This design was run with modified .lib files in place of the original ASAP7 PDK's. Gate delays, capacitances and power were changed (see the excerpt below), so these are not the results of the original ASAP7. The PDK's .lef, .gds and wire RC files are unchanged.

File: config.mk
export PLATFORM = asap7
export DESIGN_NAME = i2q2_compute
export DESIGN_NICKNAME = d
export VERILOG_FILES = /design/src/rtl/i2q2_compute_pkg.sv /design/src/rtl/i2q2_compute_square_pipe.sv /design/src/rtl/i2q2_compute.sv
export SDC_FILE = /design/constraint.sdc
export NUM_CORES = 1
export LEC_CHECK = 0
export ABC_AREA = 1
export BC_NLDM_LIB_FILES = /design/modified/asap7sc7p5t_AO_RVT_FF_nldm_211120.lib /design/modified/asap7sc7p5t_INVBUF_RVT_FF_nldm_220122.lib /design/modified/asap7sc7p5t_OA_RVT_FF_nldm_211120.lib /design/modified/asap7sc7p5t_SIMPLE_RVT_FF_nldm_211120.lib /design/modified/asap7sc7p5t_SEQ_RVT_FF_nldm_220123.lib
export BUFFER_PORTS_ARGS = -buffer_cell BUFx2_ASAP7_75t_R
export CORE_ASPECT_RATIO = 1.2
export CORE_MARGIN = 1
export CORE_UTILIZATION = 42
export CORNER = BC
export CTS_CLUSTER_DIAMETER = 25
export CTS_CLUSTER_SIZE = 8
export DETAILED_ROUTE_END_ITERATION = 10
export PLACE_DENSITY_LB_ADDON = 0.25
export SYNTH_ARGS = -nofsm -noshare
export SYNTH_HDL_FRONTEND = slang
export SYNTH_SLANG_ARGS = --single-unit
export TNS_END_PERCENT = 10
File: constraint.sdc
# times in ps, capacitances in fF
create_clock -name clk -period 690 [get_ports clk]
set_input_delay 34.5 -clock clk [delete_from_list [all_inputs] [get_ports clk]]
set_output_delay 34.5 -clock clk [all_outputs]
set_load 5 [all_outputs]
File: src/rtl/i2q2_compute_pkg.sv
// Shared widths, limits and FSM state encoding for the I^2+Q^2 correlator
// power block and its squarer.
package i2q2_compute_pkg;

  localparam int ACC_WIDTH_DEF    = 16;
  localparam int MULT_LATENCY_MIN = 1;
  localparam int MULT_LATENCY_MAX = 4;
  localparam int NUM_OPERANDS     = 6;
  localparam int NUM_CORR         = 3;
  localparam int TAG_WIDTH        = 2;

  typedef enum logic [1:0] {
    ST_IDLE  = 2'd0,
    ST_ISSUE = 2'd1,
    ST_DRAIN = 2'd2,
    ST_DONE  = 2'd3
  } state_t;

  function automatic int i2q2_width(input int acc_width);
    return 2 * acc_width;
  endfunction

endpackage

File: src/rtl/i2q2_compute_square_pipe.sv
// Pipelined squarer of a signed operand; a valid bit and correlator tag
// travel alongside the data so results can be routed on arrival.
module square_pipe
  import i2q2_compute_pkg::*;
#(
  parameter int ACC_WIDTH    = ACC_WIDTH_DEF,
  parameter int MULT_LATENCY = 2
) (
  input  logic                     clk,
  input  logic                     global_reset,
  input  logic [ACC_WIDTH-1:0]     din,
  input  logic                     din_valid,
  input  logic [TAG_WIDTH-1:0]     din_tag,
  output logic [2*ACC_WIDTH-1:0]   dout,
  output logic                     dout_valid,
  output logic [TAG_WIDTH-1:0]     dout_tag
);

  localparam int OW = i2q2_width(ACC_WIDTH);

  logic [OW-1:0]        din_ext;
  logic [OW-1:0]        square;
  logic [OW-1:0]        stg_data  [MULT_LATENCY+1];
  logic                 stg_valid [MULT_LATENCY+1];
  logic [TAG_WIDTH-1:0] stg_tag   [MULT_LATENCY+1];

  // Sign-extend to full width; the low 2*W bits of the product are the exact
  // square since the largest square, 2^(2W-2), is well below 2^(2W).
  assign din_ext = {{ACC_WIDTH{din[ACC_WIDTH-1]}}, din};
  assign square  = din_ext * din_ext;

  assign stg_data[0]  = square;
  assign stg_valid[0] = din_valid;
  assign stg_tag[0]   = din_tag;

  for (genvar gi = 0; gi < MULT_LATENCY; gi++) begin : g_stage
    logic [OW-1:0]        data_reg;
    logic                 valid_reg;
    logic [TAG_WIDTH-1:0] tag_reg;

    always_ff @(posedge clk) begin
      if (global_reset) begin
        data_reg  <= '0;
        valid_reg <= 1'b0;
        tag_reg   <= '0;
      end else begin
        data_reg  <= stg_data[gi];
        valid_reg <= stg_valid[gi];
        tag_reg   <= stg_tag[gi];
      end
    end

    assign stg_data[gi+1]  = data_reg;
    assign stg_valid[gi+1] = valid_reg;
    assign stg_tag[gi+1]   = tag_reg;
  end

  assign dout       = stg_data[MULT_LATENCY];
  assign dout_valid = stg_valid[MULT_LATENCY];
  assign dout_tag   = stg_tag[MULT_LATENCY];

endmodule

File: src/rtl/i2q2_compute.sv
// Computes I^2+Q^2 for early/prompt/late correlators through one shared
// pipelined squarer; results publish together with a one-cycle valid pulse.
module i2q2_compute
  import i2q2_compute_pkg::*;
#(
  parameter int ACC_WIDTH    = ACC_WIDTH_DEF,
  parameter int MULT_LATENCY = 2
) (
  input  logic                   clk,
  input  logic                   global_reset,
  input  logic                   accumulation_complete,
  input  logic [ACC_WIDTH-1:0]   i_early,
  input  logic [ACC_WIDTH-1:0]   q_early,
  input  logic [ACC_WIDTH-1:0]   i_prompt,
  input  logic [ACC_WIDTH-1:0]   q_prompt,
  input  logic [ACC_WIDTH-1:0]   i_late,
  input  logic [ACC_WIDTH-1:0]   q_late,
  output logic [2*ACC_WIDTH-1:0] i2q2_early,
  output logic [2*ACC_WIDTH-1:0] i2q2_prompt,
  output logic [2*ACC_WIDTH-1:0] i2q2_late,
  output logic                   i2q2_valid,
  output logic                   busy,
  output logic                   overrun
);

  localparam int         OW         = i2q2_width(ACC_WIDTH);
  localparam logic [2:0] DRAIN_LAST = 3'(MULT_LATENCY);
  localparam logic [2:0] IDX_LAST   = 3'(NUM_OPERANDS - 1);

  state_t               state_reg, state_next;
  logic [2:0]           idx_reg;
  logic [2:0]           drain_cnt_reg;
  logic                 overrun_reg;
  logic                 accept;
  logic                 publish;

  logic [ACC_WIDTH-1:0] in_vec   [NUM_OPERANDS];
  logic [ACC_WIDTH-1:0] snap_vec [NUM_OPERANDS];
  logic [OW-1:0]        out_vec  [NUM_CORR];

  logic [ACC_WIDTH-1:0] sq_din;
  logic                 sq_valid;
  logic [TAG_WIDTH-1:0] sq_tag;
  logic [OW-1:0]        sq_dout;
  logic                 sq_dout_valid;
  logic [TAG_WIDTH-1:0] sq_dout_tag;

  assign accept  = (state_reg == ST_IDLE) && accumulation_complete;
  assign publish = (state_reg == ST_DRAIN) && (drain_cnt_reg == DRAIN_LAST);

  always_comb begin
    state_next = state_reg;
    case (state_reg)
      ST_IDLE:  if (accumulation_complete) state_next = ST_ISSUE;
      ST_ISSUE: if (idx_reg == IDX_LAST) state_next = ST_DRAIN;
      ST_DRAIN: if (drain_cnt_reg == DRAIN_LAST) state_next = ST_DONE;
      ST_DONE:  state_next = ST_IDLE;
      default:  state_next = ST_IDLE;
    endcase
  end

  always_ff @(posedge clk) begin
    if (global_reset) begin
      state_reg     <= ST_IDLE;
      idx_reg       <= '0;
      drain_cnt_reg <= '0;
      overrun_reg   <= 1'b0;
    end else begin
      state_reg     <= state_next;
      overrun_reg   <= accumulation_complete && (state_reg != ST_IDLE);
      if (accept)
        idx_reg <= '0;
      else if (state_reg == ST_ISSUE)
        idx_reg <= idx_reg + 3'd1;
      drain_cnt_reg <= (state_reg == ST_DRAIN) ? drain_cnt_reg + 3'd1 : 3'd0;
    end
  end

  assign in_vec = '{i_early, q_early, i_prompt, q_prompt, i_late, q_late};

  for (genvar gi = 0; gi < NUM_OPERANDS; gi++) begin : g_snap
    logic [ACC_WIDTH-1:0] data_reg;
    always_ff @(posedge clk) begin
      if (global_reset)
        data_reg <= '0;
      else if (accept)
        data_reg <= in_vec[gi];
    end
    assign snap_vec[gi] = data_reg;
  end

  // Operand pairs (I,Q) share a correlator, so the tag is the index halved.
  assign sq_din   = snap_vec[idx_reg];
  assign sq_valid = (state_reg == ST_ISSUE);
  assign sq_tag   = idx_reg[2:1];

  square_pipe #(
    .ACC_WIDTH    (ACC_WIDTH),
    .MULT_LATENCY (MULT_LATENCY)
  ) u_square_pipe (
    .clk          (clk),
    .global_reset (global_reset),
    .din          (sq_din),
    .din_valid    (sq_valid),
    .din_tag      (sq_tag),
    .dout         (sq_dout),
    .dout_valid   (sq_dout_valid),
    .dout_tag     (sq_dout_tag)
  );

  for (genvar gi = 0; gi < NUM_CORR; gi++) begin : g_corr
    logic [OW-1:0] sum_reg;
    logic [OW-1:0] out_reg;
    always_ff @(posedge clk) begin
      if (global_reset) begin
        sum_reg <= '0;
        out_reg <= '0;
      end else begin
        if (accept)
          sum_reg <= '0;
        else if (sq_dout_valid && (sq_dout_tag == TAG_WIDTH'(gi)))
          sum_reg <= sum_reg + sq_dout;
        if (publish)
          out_reg <= sum_reg;
      end
    end
    assign out_vec[gi] = out_reg;
  end

  assign i2q2_early  = out_vec[0];
  assign i2q2_prompt = out_vec[1];
  assign i2q2_late   = out_vec[2];
  assign i2q2_valid  = (state_reg == ST_DONE);
  assign busy        = (state_reg != ST_IDLE);
  assign overrun     = overrun_reg;

endmodule

File: asap7_excerpts/config.mk
# Excerpt of asap7/config.mk
# The design's config.mk overrides what is set with ?=.
export DONT_USE_CELLS          = *x1p*_ASAP7* *xp*_ASAP7*
export DONT_USE_CELLS          += SDF* ICG*
export PLACE_DENSITY ?= 0.60
export MIN_ROUTING_LAYER       ?= M2
export MIN_CLK_ROUTING_LAYER   ?= M4
export MAX_ROUTING_LAYER       ?= M7
File: asap7_excerpts/tech.lef
# Excerpt of asap7/lef/asap7_tech_1x_201209.lef
LAYER M2
  TYPE ROUTING ;
  DIRECTION HORIZONTAL ;
  WIDTH 0.018 ;
  PITCH 0.045 0.036 ;
END M2
LAYER M3
  TYPE ROUTING ;
  DIRECTION VERTICAL ;
  PITCH 0.036 ;
  WIDTH 0.018 ;
END M3
LAYER M4
  TYPE ROUTING ;
  DIRECTION HORIZONTAL ;
  PITCH 0.048 ;
  WIDTH 0.024 ;
END M4
LAYER M5
  TYPE ROUTING ;
  DIRECTION VERTICAL ;
  PITCH 0.048 ;
  WIDTH 0.024 ;
END M5
LAYER M6
  TYPE ROUTING ;
  DIRECTION HORIZONTAL ;
  PITCH 0.064 ;
  WIDTH 0.032 ;
END M6
LAYER M7
  TYPE ROUTING ;
  DIRECTION VERTICAL ;
  PITCH 0.064 ;
  WIDTH 0.032 ;
  TYPE ROUTING ;
  DIRECTION VERTICAL ;
END M7
# Excerpt of asap7/lef/asap7sc7p5t_28_R_1x_220121a.lef
SITE asap7sc7p5t
  CLASS CORE ;
  SIZE 0.054 BY 0.270 ;
END asap7sc7p5t
File: asap7_excerpts/setRC.tcl
# Excerpt of asap7/setRC.tcl
# Resistance in kohm and capacitance in fF, per um of wire. Final timing uses extracted values instead.
set_layer_rc -layer M2 -resistance 4.62311E-02 -capacitance 1.84542E-01
set_layer_rc -layer M3 -resistance 3.63251E-02 -capacitance 1.53955E-01
set_layer_rc -layer M4 -resistance 2.03083E-02 -capacitance 1.89434E-01
set_layer_rc -layer M5 -resistance 1.93005E-02 -capacitance 1.71593E-01
set_layer_rc -layer M6 -resistance 1.18619E-02 -capacitance 1.76146E-01
set_layer_rc -layer M7 -resistance 1.25311E-02 -capacitance 1.47030E-01
set_wire_rc -signal -resistance 3.23151E-02 -capacitance 1.73323E-01
set_wire_rc -clock -resistance 5.13971E-02 -capacitance 1.44549E-01
File: asap7_excerpts/modified/cells.lib
/* modified .lib: these are not the original PDK's values */
/* An excerpt, not the whole library; the values are the modified ones that the flow read. Cells:
   for some kinds of gate, the type with the most instances after synthesis of run 1. Some cells of
   the worst setup path after synthesis of run 1 are included. Some of that path's arcs have their
   delay table, with only the index points near the path's slews and loads. Where several tables fit
   an arc's edges, the slowest sets its delay; tables that set no delay on this path are left out.
   The other tables are samples, cut to their first index points. All files have the units and
   conditions of the first. Other cells, attributes and tables are omitted. */
/* /design/modified/asap7sc7p5t_AO_RVT_FF_nldm_211120.lib (modified) */
library (asap7sc7p5t_AO_RVT_FF_nldm_211120) {
  delay_model : table_lookup;
  capacitive_load_unit (1,ff);
  leakage_power_unit : "1pW";
  time_unit : "1ps";
  voltage_unit : "1V";
  nom_voltage : 0.77;
  lu_table_template (delay_template_7x7_x1) {
    variable_1 : input_net_transition;
    variable_2 : total_output_net_capacitance;
  }
  cell (AO21x1_ASAP7_75t_R) {
    area : 0.08748;
    leakage_power () {
      value : 51.6695;
    }
    pin (Y) {
      direction : output;
      function : "(A1 * A2) + (B)";
      timing () {
        related_pin : "A2";
        timing_sense : positive_unate;
        timing_type : combinational;
        cell_fall (delay_template_7x7_x1) {
          index_1 ("5, 10, 20, 40");
          index_2 ("0.72, 1.44, 2.88");
          values ( \
            "8.38271, 9.72848, 12.0685", \
            "9.23478, 10.5754, 12.908", \
            "10.8444, 12.2038, 14.5562", \
            "13.1256, 14.524, 16.9002" \
          );
        }
      }
    }
    pin (A1) {
      direction : input;
      capacitance : 0.824611;
    }
    pin (A2) {
      direction : input;
      capacitance : 0.84345;
    }
    pin (B) {
      direction : input;
      capacitance : 0.843836;
    }
  }
}
/* /design/modified/asap7sc7p5t_INVBUF_RVT_FF_nldm_220122.lib (modified) */
library (asap7sc7p5t_INVBUF_RVT_FF_nldm_211120) {
  lu_table_template (delay_template_7x7_x1) {
    variable_1 : input_net_transition;
    variable_2 : total_output_net_capacitance;
  }
  cell (BUFx12f_ASAP7_75t_R) {
    area : 0.26244;
    pin (Y) {
      direction : output;
      function : "A";
      timing () {
        related_pin : "A";
        timing_sense : positive_unate;
        timing_type : combinational;
        cell_fall (delay_template_7x7_x1) {
          index_1 ("20, 40");
          index_2 ("11.52, 23.04");
          values ( \
            "13.0385, 15.1063", \
            "16.1534, 18.2897" \
          );
        }
      }
    }
    pin (A) {
      direction : input;
      capacitance : 2.62777;
    }
  }
  cell (BUFx2_ASAP7_75t_R) {
    area : 0.0729;
    leakage_power () {
      value : 68.7131;
    }
    pin (Y) {
      direction : output;
      function : "A";
    }
    pin (A) {
      direction : input;
      capacitance : 0.582812;
    }
  }
  cell (INVx1_ASAP7_75t_R) {
    area : 0.04374;
    leakage_power () {
      value : 24.7883;
    }
    pin (Y) {
      direction : output;
      function : "!A";
      timing () {
        related_pin : "A";
        timing_sense : negative_unate;
        timing_type : combinational;
        cell_rise (delay_template_7x7_x1) {
          index_1 ("5, 10");
          index_2 ("1.44, 2.88, 5.76");
          values ( \
            "4.68966, 7.21948, 12.2092", \
            "5.78979, 8.30821, 13.3239" \
          );
        }
      }
    }
    pin (A) {
      direction : input;
      capacitance : 0.868319;
    }
  }
}
/* /design/modified/asap7sc7p5t_OA_RVT_FF_nldm_211120.lib (modified) */
library (asap7sc7p5t_OA_RVT_FF_nldm_211120) {
  lu_table_template (delay_template_7x7_x1) {
    variable_1 : input_net_transition;
    variable_2 : total_output_net_capacitance;
  }
  cell (OA21x2_ASAP7_75t_R) {
    area : 0.10206;
    leakage_power () {
      value : 97.0823;
    }
    pin (Y) {
      direction : output;
      function : "(A1 * B) + (A2 * B)";
      timing () {
        related_pin : "B";
        timing_sense : positive_unate;
        timing_type : combinational;
        when : "(A1 * !A2)";
        cell_rise (delay_template_7x7_x1) {
          index_1 ("5, 10");
          index_2 ("1.44, 2.88, 5.76");
          values ( \
            "12.8143, 14.8295, 18.2887", \
            "13.5396, 15.5535, 19.0129" \
          );
        }
      }
    }
    pin (A1) {
      direction : input;
      capacitance : 0.562705;
    }
    pin (A2) {
      direction : input;
      capacitance : 0.590126;
    }
    pin (B) {
      direction : input;
      capacitance : 0.579052;
    }
  }
}
/* /design/modified/asap7sc7p5t_SIMPLE_RVT_FF_nldm_211120.lib (modified) */
library (asap7sc7p5t_SIMPLE_RVT_FF_nldm_250407) {
  lu_table_template (delay_template_7x7) {
    variable_1 : input_net_transition;
    variable_2 : total_output_net_capacitance;
  }
  power_lut_template (power_template_7x7) {
    variable_1 : input_transition_time;
    variable_2 : total_output_net_capacitance;
  }
  cell (AND2x2_ASAP7_75t_R) {
    area : 0.08748;
    cell_leakage_power : 61.231;
    leakage_power () {
      value : 61.231;
    }
    pin (Y) {
      direction : output;
      function : "(A * B)";
      timing () {
        related_pin : "A";
        timing_sense : positive_unate;
        timing_type : combinational;
        cell_fall (delay_template_7x7) {
          index_1 ("5, 10");
          index_2 ("1.44, 2.88, 5.76");
          values ( \
            "12.4227, 14.3179, 17.5395", \
            "13.8514, 15.7467, 18.9722" \
          );
        }
      }
    }
    pin (A) {
      direction : input;
      capacitance : 0.62208;
    }
    pin (B) {
      direction : input;
      capacitance : 0.634712;
    }
  }
  cell (FAx1_ASAP7_75t_R) {
    area : 0.20412;
    cell_leakage_power : 93.0752;
    leakage_power () {
      value : 93.0752;
    }
    pin (CON) {
      direction : output;
      function : "(!A * !B) + (!A * !CI) + (!B * !CI)";
      timing () {
        related_pin : "A";
        timing_sense : negative_unate;
        timing_type : combinational;
        cell_rise (delay_template_7x7) {
          index_1 ("5, 10");
          index_2 ("0.72, 1.44, 2.88");
          values ( \
            "12.782, 16.2217, 23.0255", \
            "14.0144, 17.4656, 24.2896" \
          );
        }
      }
    }
    pin (SN) {
      direction : output;
      function : "(A * B * !CI) + (A * !B * CI) + (!A * B * CI) + (!A * !B * !CI)";
    }
    pin (A) {
      direction : input;
      capacitance : 2.24761;
    }
    pin (B) {
      direction : input;
      capacitance : 2.46618;
    }
    pin (CI) {
      direction : input;
      capacitance : 1.81642;
    }
  }
  cell (NAND2x1_ASAP7_75t_R) {
    area : 0.08748;
    cell_leakage_power : 84.7064;
    leakage_power () {
      value : 84.7064;
    }
    pin (Y) {
      direction : output;
      function : "(!A) + (!B)";
      timing () {
        related_pin : "A";
        timing_sense : negative_unate;
        timing_type : combinational;
        cell_rise (delay_template_7x7) {
          index_1 ("5, 10, 20");
          index_2 ("0.72, 1.44");
          values ( \
            "4.80806, 6.04946", \
            "5.82427, 7.07308", \
            "7.62247, 9.10836" \
          );
        }
      }
      internal_power () {
        related_pin : "B";
        rise_power (power_template_7x7) {
          index_1 ("5, 10");
          index_2 ("0.72, 1.44");
          values ( \
            "0.383308, 0.41908", \
            "0.3496, 0.380635" \
          );
        }
      }
    }
    pin (A) {
      direction : input;
      capacitance : 1.28399;
    }
    pin (B) {
      direction : input;
      capacitance : 1.28585;
    }
  }
  cell (NOR2x1_ASAP7_75t_R) {
    area : 0.08748;
    cell_leakage_power : 33.4872;
    leakage_power () {
      value : 33.4872;
    }
    pin (Y) {
      direction : output;
      function : "(!A * !B)";
      timing () {
        related_pin : "B";
        timing_sense : negative_unate;
        timing_type : combinational;
        cell_fall (delay_template_7x7) {
          index_1 ("5, 10, 20, 40");
          index_2 ("0.72, 1.44");
          values ( \
            "4.43873, 5.84274", \
            "5.46218, 6.98569", \
            "6.78392, 8.79841", \
            "8.55947, 11.178" \
          );
        }
      }
    }
    pin (A) {
      direction : input;
      capacitance : 1.22017;
    }
    pin (B) {
      direction : input;
      capacitance : 1.23669;
    }
  }
  cell (OR2x2_ASAP7_75t_R) {
    area : 0.08748;
    cell_leakage_power : 70.4873;
    leakage_power () {
      value : 70.4873;
    }
    pin (Y) {
      direction : output;
      function : "(A) + (B)";
      timing () {
        related_pin : "A";
        timing_sense : positive_unate;
        timing_type : combinational;
        cell_rise (delay_template_7x7) {
          index_1 ("5, 10");
          index_2 ("1.44, 2.88");
          values ( \
            "9.85575, 11.4809", \
            "10.9326, 12.5536" \
          );
        }
      }
    }
    pin (A) {
      direction : input;
      capacitance : 0.740614;
    }
    pin (B) {
      direction : input;
      capacitance : 0.737934;
    }
  }
  cell (XOR2x2_ASAP7_75t_R) {
    area : 0.16038;
    cell_leakage_power : 134.062;
    leakage_power () {
      value : 134.062;
    }
    pin (Y) {
      direction : output;
      function : "(A * !B) + (!A * B)";
      timing () {
        related_pin : "A";
        timing_sense : non_unate;
        timing_type : combinational;
        cell_rise (delay_template_7x7) {
          index_1 ("5, 10, 20");
          index_2 ("1.44, 2.88");
          values ( \
            "12.6743, 14.0928", \
            "13.4794, 14.9001", \
            "14.8795, 16.3015" \
          );
        }
      }
      internal_power () {
        related_pin : "B";
        rise_power (power_template_7x7) {
          index_1 ("5, 10, 20");
          index_2 ("1.44, 2.88");
          values ( \
            "1.35208, 1.3662", \
            "1.33928, 1.35625", \
            "1.33203, 1.34795" \
          );
        }
      }
    }
    pin (A) {
      direction : input;
      capacitance : 1.1452;
    }
    pin (B) {
      direction : input;
      capacitance : 1.244;
    }
  }
}
/* /design/modified/asap7sc7p5t_SEQ_RVT_FF_nldm_220123.lib (modified) */
library (asap7sc7p5t_SEQ_RVT_FF_nldm_220123) {
  lu_table_template (delay_template_7x7) {
    variable_1 : input_net_transition;
    variable_2 : total_output_net_capacitance;
  }
  power_lut_template (passive_power_template_7x1) {
    variable_1 : input_transition_time;
  }
  cell (DFFHQNx1_ASAP7_75t_R) {
    area : 0.2916;
    leakage_power () {
      value : 167.275;
    }
    pin (QN) {
      direction : output;
      function : "IQN";
      timing () {
        related_pin : "CLK";
        timing_sense : non_unate;
        timing_type : rising_edge;
        cell_fall (delay_template_7x7) {
          index_1 ("5, 10");
          index_2 ("1.44, 2.88");
          values ( \
            "31.1364, 36.162", \
            "32.4659, 37.4926" \
          );
        }
      }
    }
    pin (CLK) {
      direction : input;
      capacitance : 0.51157;
      internal_power () {
        when : "(!D * !QN)";
        fall_power (passive_power_template_7x1) {
          index_1 ("5, 10");
          values ( \
            "0.59125, 0.586477" \
          );
        }
      }
    }
    pin (D) {
      direction : input;
      capacitance : 0.608923;
    }
    ff (IQN,IQNN) {
      clocked_on : "CLK";
      next_state : "!D";
    }
  }
}
The following results are with the modified .lib, not the original.
The excerpt's cells in the synthesized netlist of run 1
{"lib_cell": "INVx1", "n": 684, "total_area_um2": 29.918}
{"lib_cell": "NAND2x1", "n": 385, "total_area_um2": 33.680}
{"lib_cell": "DFFHQNx1", "n": 365, "total_area_um2": 106.434}
{"lib_cell": "NOR2x1", "n": 342, "total_area_um2": 29.918}
{"lib_cell": "XOR2x2", "n": 242, "total_area_um2": 38.812}
{"lib_cell": "AO21x1", "n": 224, "total_area_um2": 19.596}
{"lib_cell": "OA21x2", "n": 214, "total_area_um2": 21.841}
{"lib_cell": "FAx1", "n": 161, "total_area_um2": 32.863}
{"lib_cell": "BUFx2", "n": 146, "total_area_um2": 10.643}
{"lib_cell": "AND2x2", "n": 123, "total_area_um2": 10.760}
{"lib_cell": "BUFx12f", "n": 3, "total_area_um2": 0.787}
{"lib_cell": "OR2x2", "n": 3, "total_area_um2": 0.262}
{"lib_cell": "other types (33)", "n": 542, "total_area_um2": 66.120}
{"lib_cell": "all cells", "n": 3434, "total_area_um2": 401.635}

Cell delays on the worst setup path before layout of run 1
No wires, ideal clock.
{"block": "synth_launch", "path_type": "flip-flop to flip-flop", "launch_clk_at_ps": 0.0}
{"lib_cell": "DFFHQNx1", "pins": "CLK -> QN", "edges": "rise -> fall", "in_slew_ps": 0.0, "fanout": 1, "load_fF": 2.62, "cell_delay_ps": 33.9, "t_out_ps": 33.9}
{"lib_cell": "BUFx12f", "pins": "A -> Y", "edges": "fall -> fall", "in_slew_ps": 20.4, "fanout": 10, "load_fF": 14.58, "cell_delay_ps": 13.6, "t_out_ps": 47.6}
{"lib_cell": "BUFx6f", "pins": "A -> Y", "edges": "fall -> fall", "in_slew_ps": 7.8, "fanout": 10, "load_fF": 8.38, "cell_delay_ps": 10.9, "t_out_ps": 58.4}
{"lib_cell": "BUFx2", "pins": "A -> Y", "edges": "fall -> fall", "in_slew_ps": 7.4, "fanout": 10, "load_fF": 8.68, "cell_delay_ps": 16.6, "t_out_ps": 75.0}
{"lib_cell": "AO21x1", "pins": "A2 -> Y", "edges": "fall -> fall", "in_slew_ps": 17.0, "fanout": 1, "load_fF": 0.84, "cell_delay_ps": 10.6, "t_out_ps": 85.6}
{"lib_cell": "AO21x1", "pins": "B -> Y", "edges": "fall -> fall", "in_slew_ps": 4.9, "fanout": 1, "load_fF": 0.84, "cell_delay_ps": 9.5, "t_out_ps": 95.1}
{"lib_cell": "AO21x1", "pins": "A2 -> Y", "edges": "fall -> fall", "in_slew_ps": 4.9, "fanout": 2, "load_fF": 1.27, "cell_delay_ps": 9.4, "t_out_ps": 104.5}
{"lib_cell": "AND2x2", "pins": "A -> Y", "edges": "fall -> fall", "in_slew_ps": 6.1, "fanout": 3, "load_fF": 2.80, "cell_delay_ps": 14.5, "t_out_ps": 119.1}
{"lib_cell": "BUFx3", "pins": "A -> Y", "edges": "fall -> fall", "in_slew_ps": 8.8, "fanout": 10, "load_fF": 12.35, "cell_delay_ps": 16.2, "t_out_ps": 135.3}
{"lib_cell": "NOR2x1", "pins": "B -> Y", "edges": "fall -> rise", "in_slew_ps": 16.3, "fanout": 7, "load_fF": 5.92, "cell_delay_ps": 17.8, "t_out_ps": 153.1}
{"lib_cell": "INVx1", "pins": "A -> Y", "edges": "rise -> fall", "in_slew_ps": 29.3, "fanout": 3, "load_fF": 1.93, "cell_delay_ps": 8.7, "t_out_ps": 161.8}
{"lib_cell": "OA21x2", "pins": "A2 -> Y", "edges": "fall -> fall", "in_slew_ps": 10.7, "fanout": 2, "load_fF": 2.29, "cell_delay_ps": 15.7, "t_out_ps": 177.5}
{"lib_cell": "[... 10 more ...]"}
{"lib_cell": "AND2x2", "pins": "A -> Y", "edges": "fall -> fall", "in_slew_ps": 5.3, "fanout": 2, "load_fF": 1.46, "cell_delay_ps": 12.5, "t_out_ps": 440.7}
{"lib_cell": "INVx1", "pins": "A -> Y", "edges": "fall -> rise", "in_slew_ps": 6.2, "fanout": 3, "load_fF": 3.01, "cell_delay_ps": 7.7, "t_out_ps": 448.4}
{"lib_cell": "NOR2x1", "pins": "B -> Y", "edges": "rise -> fall", "in_slew_ps": 12.9, "fanout": 1, "load_fF": 0.84, "cell_delay_ps": 6.1, "t_out_ps": 454.5}
{"lib_cell": "AO21x1", "pins": "A2 -> Y", "edges": "fall -> fall", "in_slew_ps": 7.7, "fanout": 3, "load_fF": 2.85, "cell_delay_ps": 12.5, "t_out_ps": 467.0}
{"lib_cell": "AO21x1", "pins": "A1 -> Y", "edges": "fall -> fall", "in_slew_ps": 10.6, "fanout": 3, "load_fF": 2.85, "cell_delay_ps": 13.5, "t_out_ps": 480.6}
{"lib_cell": "AO21x1", "pins": "A1 -> Y", "edges": "fall -> fall", "in_slew_ps": 10.6, "fanout": 3, "load_fF": 3.49, "cell_delay_ps": 14.5, "t_out_ps": 495.1}
{"lib_cell": "AOI21x1", "pins": "A2 -> Y", "edges": "fall -> rise", "in_slew_ps": 12.5, "fanout": 2, "load_fF": 1.42, "cell_delay_ps": 6.9, "t_out_ps": 502.0}
{"lib_cell": "INVx1", "pins": "A -> Y", "edges": "rise -> fall", "in_slew_ps": 9.0, "fanout": 4, "load_fF": 3.03, "cell_delay_ps": 7.5, "t_out_ps": 509.5}
{"lib_cell": "AO21x1", "pins": "A1 -> Y", "edges": "fall -> fall", "in_slew_ps": 11.0, "fanout": 3, "load_fF": 2.85, "cell_delay_ps": 13.6, "t_out_ps": 523.1}
{"lib_cell": "AO21x1", "pins": "A1 -> Y", "edges": "fall -> fall", "in_slew_ps": 10.6, "fanout": 2, "load_fF": 2.04, "cell_delay_ps": 12.2, "t_out_ps": 535.3}
{"lib_cell": "AOI21x1", "pins": "A2 -> Y", "edges": "fall -> rise", "in_slew_ps": 8.3, "fanout": 1, "load_fF": 0.58, "cell_delay_ps": 4.9, "t_out_ps": 540.2}
{"lib_cell": "OA21x2", "pins": "B -> Y", "edges": "rise -> rise", "in_slew_ps": 7.0, "fanout": 1, "load_fF": 0.61, "cell_delay_ps": 11.9, "t_out_ps": 552.2}
{"block": "synth_path_end", "arrival_ps": 552.2, "t_required_ps": 677.0, "slack_ps": 124.9}

The following results are with the modified .lib, not the original.
==> reports/summary.txt, run 1 <==
Die ar.: 1084 µm²
Root Driver: BUFx8
Placed wire-length estimate: 6201 µm
Final Hold Vio Count: 0
Largest net degree at the start of global routing: 107
Inserted Clock Buffers: 51
Clock buffer depth: 3
Final Slew Violations: 0
FMAX: 1553 MHz
Nets: 3997
Min cycle time layout: 644.1 ps
Worst-Skew Late Latency: 55 ps
CTS sink cnt: 365
Post-CTS Setup Repair Bufs: 0
Worst reg2reg path depth: 30
Chip height: 35.88 µm
Tcrit/Tclk final: 0.9335
Arr. time, crit path: 684 ps
Syn Area/Cell: 0.1170 µm²
# resized after CTS: 0
H-tree levels: 2
R2R Path Start: idx_reg[1]$_SDFFE_PP0P_
Register area share after synthesis: 0.2650
Worst vdd ir: 6310 µV
Hold Path End: g_snap[2].data_reg[15]$_SDFFE_PP0P_
Routed Antenna Nets: 0
Slew headroom: 0.3034
Setup TNS: 0 ps
P_leak: 267.1 nW
Non-filler cells, final: 4052
Ant diodes: 0
Startpoint Class: flop
First-pass GRT wire length: 13000 µm
Crit-path max FO: 18
PwrDens: 11010 nW/µm²
Least-Margin Pin Slew: 222.9 ps
CTS clock-pin slew for the worst setup and hold paths: 6 ps
Pint: 2.727 mW
Clock power frac: 0.252
Final non-filler cell area: 445.1 µm²
Total track usage: 0.09111
Synth area leader: DFFHQNx1
Wire per inst: 2.023 µm
Synth warnings: 1
Switching pwr: 2.172 mW
First-pass DRT Iterations: 4
I/O pin count: 198
Worst hold-check path type: input port to flop
Chip Width: 30.23 µm
Sequential Power Share: 0.168
R2r setup slk: 46 ps
Critical path capture point type: flop
CP dominant cell by count: AO21x1
IO buf count: 197
Placed Instances: 3791
Cell Area, Placed: 413.2 µm²
Max_cap viols: 0
Filler cell count: 4969
GR Overflow Total: 0
CTS tree: done
Mapped Area: 401.6 µm²
CP max stage cell: DFFHQNx1
Initial core utilization: 0.4222
Num rows: 125
FFs w/ async S/R, synth: 0
Sw frac: 0.4434
Iteration-0 DRC Markers: 696
Ratio of cells with drive above 1 in the final layout: 0.3637
Core box area: 951.3 µm²
Hold path cells: 4
Top cells by area, synth: DFFHQNx1 27%, XOR2x2 9.7%, NAND2x1 8.4%
Vias in the first global route: 25530
DRC viols: 0
Hold Startpoint: i_prompt[15]
Final WL: 8199 µm
Mapped Cells: 3434
Worst Skew: 8.465 ps
Unique cell type count in the Yosys netlist: 45
CP Class: flop to flop
Status: complete, no violations
RSZ-0062 raised after global routing: false
Synth top area share: 0.2650
Net Count, Synth: 3694
CTS Hold Buffers Added: 205
Largest stage delay, worst path: 67 ps
Area Overhead vs Synth: 10.82%
Drt via density: 6.714
Comb power frac: 0.580
Worst R2R End: u_square_pipe.g_stage[0].data_reg[27]$_SDFF_PP0_
Critical path data required time: 730 ps
Final setup viols: 0
Routed via count: 27200
Routability-driven placement congestion ratio: 0.5960
FF+latch count, synth: 365
Ys flop type: DFFHQNx1
## critical path: cells and delay by family (launching register included)
kind	cells	cell delay [ps]
adders and majority gates	5	211
DFF	1	67
AOI/OAI and AO/OA	11	141
and+or+nand+nor	7	119
buffers and inverters	7	74
## cells in the mapped netlist (4+ instances only)
| cell type | instances |
|---|---|
| AOI221x1 | 4 |
| BUFx6f | 7 |
| INVx2 | 5 |
| NAND2x2 | 14 |
| NAND2x1 | 385 |
| OA22x2 | 14 |
| FAx1 | 161 |
| BUFx4f | 4 |
| OA211x2 | 189 |
| XNOR2x2 | 37 |
| AND2x2 | 123 |
| INVx1 | 684 |
| XOR2x2 | 242 |
| AOI22x1 | 5 |
| AO21x1 | 224 |
| AO221x1 | 17 |
| AOI21x1 | 85 |
| AO32x1 | 22 |
| BUFx3 | 6 |
| AND3x1 | 42 |
| OA21x2 | 214 |
| BUFx2 | 146 |
| DFFHQNx1 | 365 |
| NOR2x1 | 342 |
| MAJx2 | 31 |
| OAI21x1 | 31 |
## power by group through the flow
stage / logic [mW] / clock network (mW) / registers (mW)
after global routing: 2.98 / 1.28 / 0.826
after floorplan: 2.70 / 0 / 0.793
final: 2.84 / 1.24 / 0.823
after detailed placement: 2.82 / 0 / 0.834
after CTS: 2.85 / 1.25 / 0.824
after global placement: 2.81 / 0 / 0.834
## cell usage in the layout, fill, tap and decap left out, types with 7 or more instances in the layout
master	n
BUFx2	402
AO32x1	22
AO221x1	17
NAND2x2	15
MAJx2	31
AO21x1	224
BUFx16f	48
XNOR2x2	37
INVx1	682
XOR2x2	242
AOI21x1	85
NOR2x1	342
BUFx3	11
OA22x2	14
AND2x2	123
OAI21x1	31
AND3x1	42
OA211x2	189
NAND2x1	384
INVx2	7
FAx1	161
OA21x2	214
DFFHQNx1	365
## kinds of logic (layout without fill, tap and decap cells)
logic type,Yosys count,after routing,share of synthesized area
simple gates,920,920,0.2040
compound gates,812,812,0.2158
fa+ha+maj,192,192,0.09195
buf+inv,863,1168,0.1105
flops,365,365,0.2650
xor+xnor,282,282,0.1127
## final cells by class
class / count / area, µm² / area share
Clock buffer: 51 / 15.63 / 0.03512
Inverter: 697 / 30.98 / 0.06961
Tap cell: 313 / 9.127 / 0.02051
Multi-Input combinational cell: 2206 / 250.9 / 0.5637
Sequential cell: 365 / 106.4 / 0.2391
Timing Repair Buffer: 416 / 31.06 / 0.06977
Clock inverter: 4 / 0.9769 / 0.002195
## worst max path at each step
stage	from	end	slack, ps	cells after the start
floorplan	idx_reg[0]$_SDFFE_PP0P_	u_square_pipe.g_stage[0].data_reg[27]$_SDFF_PP0_	125	33
global placement	idx_reg[1]$_SDFFE_PP0P_	u_square_pipe.g_stage[0].data_reg[27]$_SDFF_PP0_	56	30
detailed placement	idx_reg[1]$_SDFFE_PP0P_	u_square_pipe.g_stage[0].data_reg[27]$_SDFF_PP0_	49	30
CTS	idx_reg[1]$_SDFFE_PP0P_	u_square_pipe.g_stage[0].data_reg[27]$_SDFF_PP0_	46	30
global route	idx_reg[1]$_SDFFE_PP0P_	u_square_pipe.g_stage[0].data_reg[27]$_SDFF_PP0_	24	30
finish	idx_reg[1]$_SDFFE_PP0P_	u_square_pipe.g_stage[0].data_reg[27]$_SDFF_PP0_	46	30
## stage by stage
| step | hold slack (ps) | power, mW | setup WS, ps | util |
|---|---|---|---|---|
| floorplan | 27.64 | 3.489 | 124.9 | - |
| global placement | 27.80 | 3.642 | 56.24 | 0.4340 |
| detailed placement | 27.87 | 3.653 | 49.45 | 0.4343 |
| CTS | 0.005294 | 4.929 | 45.59 | 0.4675 |
| global route | 2.828 | 5.084 | 23.89 | 0.4678 |
| finish | 7.035 | 4.899 | 45.89 | 0.4678 |
## per-layer routing
metal,vias to the layer above,GRT usage,wire length [µm]
M2,15050,0.2140,3356
M1,10910,-,-
M3,1073,0.1941,4162
M7,-,0,0
M6,0,0,0
M4,163,0.01552,482
M5,0,0.01644,198
Power figures use the tool's default switching activity.
==> inputs of run 2 (changes only) <==
--- a/config.mk
+++ b/config.mk
@@ -12,10 +12,12 @@
 export CORE_MARGIN = 1
 export CORE_UTILIZATION = 42
 export CORNER = BC
+export CTS_BUF_LIST = BUFx8_ASAP7_75t_R
 export CTS_CLUSTER_DIAMETER = 25
 export CTS_CLUSTER_SIZE = 8
 export DETAILED_ROUTE_END_ITERATION = 10
 export PLACE_DENSITY_LB_ADDON = 0.25
+export RECOVER_POWER = 50
 export SYNTH_ARGS = -nofsm -noshare
 export SYNTH_HDL_FRONTEND = slang
 export SYNTH_SLANG_ARGS = --single-unit
The following results are with the modified .lib, not the original.
==> run 2 against run 1 <==
Compared with the run above:
- the run now ends with capacitance limit unresolved
- hold slack about the same
- design area down 3.5%
- register-to-register slack got worse by 5 ps
- global-route usage fell by 0.096 points
- combinational power barely moved
- die area stayed put
- via count is 1.9% lower
- count of clock-buffer cells in the layout stayed put
- utilization decreased by 1.6 points
- first-iteration DRC count fell by 1.4%
- power shrank 11%
- critical path depth stayed put
- critical path type unchanged
==> reports/summary.txt, run 2 (synthesized netlist as in run 1, its figures left out) <==
Status: finished with violations
Failing checks: capacitance limit
Hold Startpoint: i_prompt[15]
Area Overhead vs Synth: 6.988%
Hold path cells: 3
Final Slew Violations: 0
Register Area: 106.4 µm²
P_leak: 256.3 nW
Setup TNS: 0 ps
Worst R2R End: u_square_pipe.g_stage[0].data_reg[27]$_SDFF_PP0_
Root Driver: BUFx8
Max_cap viols: 2
IO buf count: 197
Final Total Pwr: 4.382 mW
CP Class: flop to flop
Crit-path max FO: 16
Routability-driven placement congestion ratio: 0.5960
Min cycle time layout: 649.1 ps
Largest stage delay, worst path: 54 ps
Initial core utilization: 0.4222
Post-CTS Setup Repair Bufs: 0
Worst hold-check path type: input port to flop
Inserted Clock Buffers: 51
Die ar.: 1084 µm²
Iteration-0 DRC Markers: 686
Num rows: 125
Routed via count: 26700
Total track usage: 0.09015
Wire per inst: 2.056 µm
Critical path data required time: 726 ps
Ant diodes: 0
Worst Skew: 6.707 ps
Largest net degree at the start of global routing: 107
Final Hold Vio Count: 0
H-tree levels: 2
First-pass DRT Iterations: 4
Arr. time, crit path: 686 ps
Final setup margin: 40.90 ps
Vias in the first global route: 25040
Chip Width: 30.23 µm
Clock buffer depth: 3
First-pass GRT wire length: 12830 µm
Worst-Skew Late Latency: 49 ps
Tcrit/Tclk final: 0.9407
Drt via density: 6.761
I/O pin count: 198
Least-Margin Pin Slew: 319.6 ps
R2R Path Start: idx_reg[2]$_SDFFE_PP0P_
FMAX: 1541 MHz
GR Overflow Total: 0
Final core utilization: 0.4517
CP max stage cell: FAx1
Routed Antenna Nets: 0
Nets: 3894
Hold Path End: g_snap[2].data_reg[15]$_SDFFE_PP0P_
CTS sink cnt: 365
Final WL: 8118 µm
Placed wire-length estimate: 6201 µm
Worst vdd ir: 6230 µV
Filler cell count: 5004
Pre-CTS setup slack: 49.45 ps
Final setup viols: 0
Critical path capture point type: flop
Slew headroom: 0.001111
Core box area: 951.3 µm²
Final hold slack: 7.059 ps
Chip height: 35.88 µm
Multi-input gate area: 250.8 µm²
DRC viols: 0
CP dominant cell by count: AO21x1
PwrDens: 10200 nW/µm²
CTS clock-pin slew for the worst setup and hold paths: 8 ps
R2r setup slk: 41 ps
Worst reg2reg path depth: 30
Most frequent cells in the layout: 686 x INVx1, 385 x NAND2x1, 365 x DFFHQNx1
Startpoint Class: flop
Most common cell after layout, fill and taps aside: INVx1
RSZ-0062 raised after global routing: false
CTS tree: done
Ratio of cells with drive above 1 in the final layout: 0.3443
[run 2: changes by cell type in the layout (fill, tap and decap cells not counted), sizes merged]
cell     delta
INV         +2
CKINVDC     -2
BUF       -103
[run 2: how the worst max path moves through the flow]
stage                            startpoint                                                to  slack, ps
floorplan           idx_reg[0]$_SDFFE_PP0P_  u_square_pipe.g_stage[0].data_reg[27]$_SDFF_PP0_        125
global placement    idx_reg[1]$_SDFFE_PP0P_  u_square_pipe.g_stage[0].data_reg[27]$_SDFF_PP0_         56
detailed placement  idx_reg[1]$_SDFFE_PP0P_  u_square_pipe.g_stage[0].data_reg[27]$_SDFF_PP0_         49
CTS                 idx_reg[1]$_SDFFE_PP0P_  u_square_pipe.g_stage[0].data_reg[27]$_SDFF_PP0_         49
global route        idx_reg[2]$_SDFFE_PP0P_  u_square_pipe.g_stage[0].data_reg[27]$_SDFF_PP0_         19
finish              idx_reg[2]$_SDFFE_PP0P_  u_square_pipe.g_stage[0].data_reg[27]$_SDFF_PP0_         41
[run 2: layout make-up]
type / instances / area share
Clock inverter: 4 / 0.0007125
Clock buffer: 51 / 0.02077
Sequential cell: 365 / 0.2477
Tap cell: 313 / 0.02124
Timing Repair Buffer: 313 / 0.05402
Inverter: 697 / 0.07186
Multi-Input combinational cell: 2206 / 0.5837
[run 2: per-layer routing]
metal	wire [µm]	share of wire	global-route usage
M4	465	0.057	0.01581
M5	196	0.024	0.01629
M3	4109	0.51	0.1908
M2	3347	0.41	0.2128
M7	0	0	0
M6	0	0	0
[run 2: what timing repair did]
| action | CTS | global route |
|---|---|---|
| gates resized for setup | 0 | 0 |
| hold buffers | 102 | 0 |
| endpoints found under the setup margin | 0 | 0 |
| endpoints found under the hold margin | 97 | 0 |
[run 2: report_power, final]
part	switching [mW]	internal, mW
clock	0.283	0.452
sequential	0.0718	0.749
combinational	1.73	1.09
[run 2: critical path: cells and delay by family (launching register included)]
kind | cells | cell delay, ps
AND/OR/NAND/NOR | 7 | 128
adder cells (fa/ha/maj) | 5 | 212
AO/OA/AOI/OAI | 11 | 133
buffers and inverters | 7 | 96
flip-flops | 1 | 50
[run 2: stage by stage]
step	instances	instance area (µm²)
after floorplan	3434	401.6
after global placement	3790	412.9
after detailed placement	3791	413.2
after CTS	3948	429.9
after global routing	3949	429.7
final	3949	429.7
==> inputs of run 3 (changes only) <==
--- a/config.mk
+++ b/config.mk
@@ -10,7 +10,7 @@
 export BUFFER_PORTS_ARGS = -buffer_cell BUFx2_ASAP7_75t_R
 export CORE_ASPECT_RATIO = 1.2
 export CORE_MARGIN = 1
-export CORE_UTILIZATION = 42
+export CORE_UTILIZATION = 30
 export CORNER = BC
 export CTS_BUF_LIST = BUFx8_ASAP7_75t_R
 export CTS_CLUSTER_DIAMETER = 25
The following results are with the modified .lib, not the original.
==> run 3 against run 2 <==
Compared with the run above:
- the flow finishes with violations (capacitance limit, slew limit)
- critical endpoint unchanged
- sequential share of layout area down 0.13 points
- via count about the same
- clock power up 0.5%
- routed wire length up 10%
- clock skew down 1.5 ps
- critical path type unchanged
==> reports/summary.txt, run 3 (synthesized netlist as in run 1, its figures left out) <==
First-pass DRT Iterations: 4
IO buf count: 197
FMAX: 1527 MHz
CP max stage cell: DFFHQNx1
CTS clock-pin slew for the worst setup and hold paths: 8 ps
Wire per inst: 2.232 µm
Worst vdd ir: 5397 µV
Nets: 3904
Die ar.: 1490 µm²
Routability-driven placement congestion ratio: 0.5898
Setup TNS: 0 ps
PwrDens: 10180 nW/µm²
Startpoint Class: flop
Switching pwr: 2.098 mW
Num rows: 148
Final setup viols: 0
Clock buffer depth: 3
M3 wire length: 4316 µm
Most common cell after layout, fill and taps aside: INVx1
CTS Hold Buffers Added: 112
Pint: 2.299 mW
Routed length on M4: 558 µm
Sequential Power Share: 0.187
Worst Skew: 5.157 ps
Area Overhead vs Synth: 7.562%
First-pass GRT wire length: 13770 µm
RSZ-0062 raised after global routing: false
P_leak: 256.6 nW
Worst-Skew Late Latency: 50 ps
DRC viols: 0
Largest stage delay, worst path: 66 ps
Root Driver: BUFx8
CTS sink cnt: 365
Ant diodes: 0
Status: finished with violations
Largest net degree at the start of global routing: 119
Comb power frac: 0.645
Final Slew Violations: 73
Failing checks: capacitance limit, slew limit
Ratio of cells with drive above 1 in the final layout: 0.3470
Vias in the first global route: 24980
Placed wire-length estimate: 6932 µm
I/O pin count: 198
Worst hold-check path type: input port to flop
Post-CTS Setup Repair Bufs: 0
Iteration-0 DRC Markers: 565
M2 WL: 3899 µm
Sw frac: 0.4772
Initial core utilization: 0.3012
Top layer in use: M5
Least-Margin Pin Slew: 373.3 ps
H-tree levels: 2
Chip Width: 35.40 µm
Crit-path max FO: 36
Routed via count: 26680
GR Overflow Total: 0
Total track usage: 0.07223
Routed Antenna Nets: 0
Tcrit/Tclk final: 0.9491
Final Hold Vio Count: 0
Core box area: 1334 µm²
CP dominant cell by count: AO21x1
Min cycle time layout: 654.9 ps
Drt via density: 6.643
Clock power frac: 0.168
Most frequent cells in the layout: 683 x INVx1, 385 x NAND2x1, 365 x DFFHQNx1
# resized after CTS: 0
CP Class: flop to flop
Critical path data required time: 727 ps
Cell Area, Placed: 414.8 µm²
Arr. time, crit path: 691 ps
Chip height: 42.08 µm
Final WL: 8967 µm
CTS tree: done
Slew headroom: -0.1667
Max_cap viols: 1
Inserted Clock Buffers: 51
Critical path capture point type: flop
Final non-filler cell area: 432.0 µm²
[run 3: power by group through the flow]
stage | sequential (mW) | clock [mW] | combinational, mW
final | 0.822 | 0.739 | 2.84
after global routing | 0.826 | 0.783 | 2.98
after CTS | 0.823 | 0.755 | 2.85
after detailed placement | 0.836 | 0 | 2.83
after global placement | 0.837 | 0 | 2.82
after floorplan | 0.793 | 0 | 2.70
[run 3: layout make-up]
class / instances / area (µm²)
Clock buffer: 51 / 8.923
Clock inverter: 4 / 0.3062
Fill cell: 6478 / 901.5
Inverter: 697 / 30.97
Multi-Input combinational cell: 2206 / 250.8
Sequential cell: 365 / 106.4
Tap cell: 371 / 10.82
Timing Repair Buffer: 323 / 23.74
[run 3: through the flow]
| stage | total power, mW | hold WS, ps | setup WS (ps) | utilization | cells |
|---|---|---|---|---|---|
| 2_1_floorplan | 3.489 | 27.64 | 124.9 | - | 3434 |
| 3_5_place_dp | 3.666 | 27.88 | 35.70 | 0.3110 | 3850 |
| 3_3_place_gp | 3.657 | 27.79 | 43.81 | 0.3110 | 3850 |
| 4_1_cts | 4.428 | 0.02254 | 34.29 | 0.3241 | 4017 |
| 5_1_grt | 4.588 | 3.092 | 10.13 | 0.3240 | 4017 |
| 6_report | 4.397 | 8.013 | 35.14 | 0.3240 | 4017 |
[run 3: path summary, 6_finish.rpt]
path	from	to	slack, ps	cells after the start
worst max-delay path	idx_reg[0]$_SDFFE_PP0P_	u_square_pipe.g_stage[0].data_reg[27]$_SDFF_PP0_	35	30
worst min-delay path	q_prompt[1]	g_snap[3].data_reg[1]$_SDFFE_PP0P_	8	3
worst max register to register	idx_reg[0]$_SDFFE_PP0P_	u_square_pipe.g_stage[0].data_reg[27]$_SDFF_PP0_	35	30
worst min register to register	u_square_pipe.g_stage[0].data_reg[11]$_SDFF_PP0_	u_square_pipe.dout[11]$_SDFF_PP0_	24	1
[run 3: metal layers]
layer,GRT usage,vias to the layer above
M1,-,10730
M2,0.1761,14880
M3,0.1449,918
M4,0.01739,150
M5,0.01269,0
M6,0,0
M7,0,-
[run 3: worst max-delay path, delay by kind of cell, from the launching register on]
kind / cells / cell delay [ps]
adders and majority gates: 5 / 214
AOI/OAI and AO/OA: 11 / 139
and+or+nand+nor: 7 / 122
buffers and inverters: 7 / 87
DFF: 1 / 66
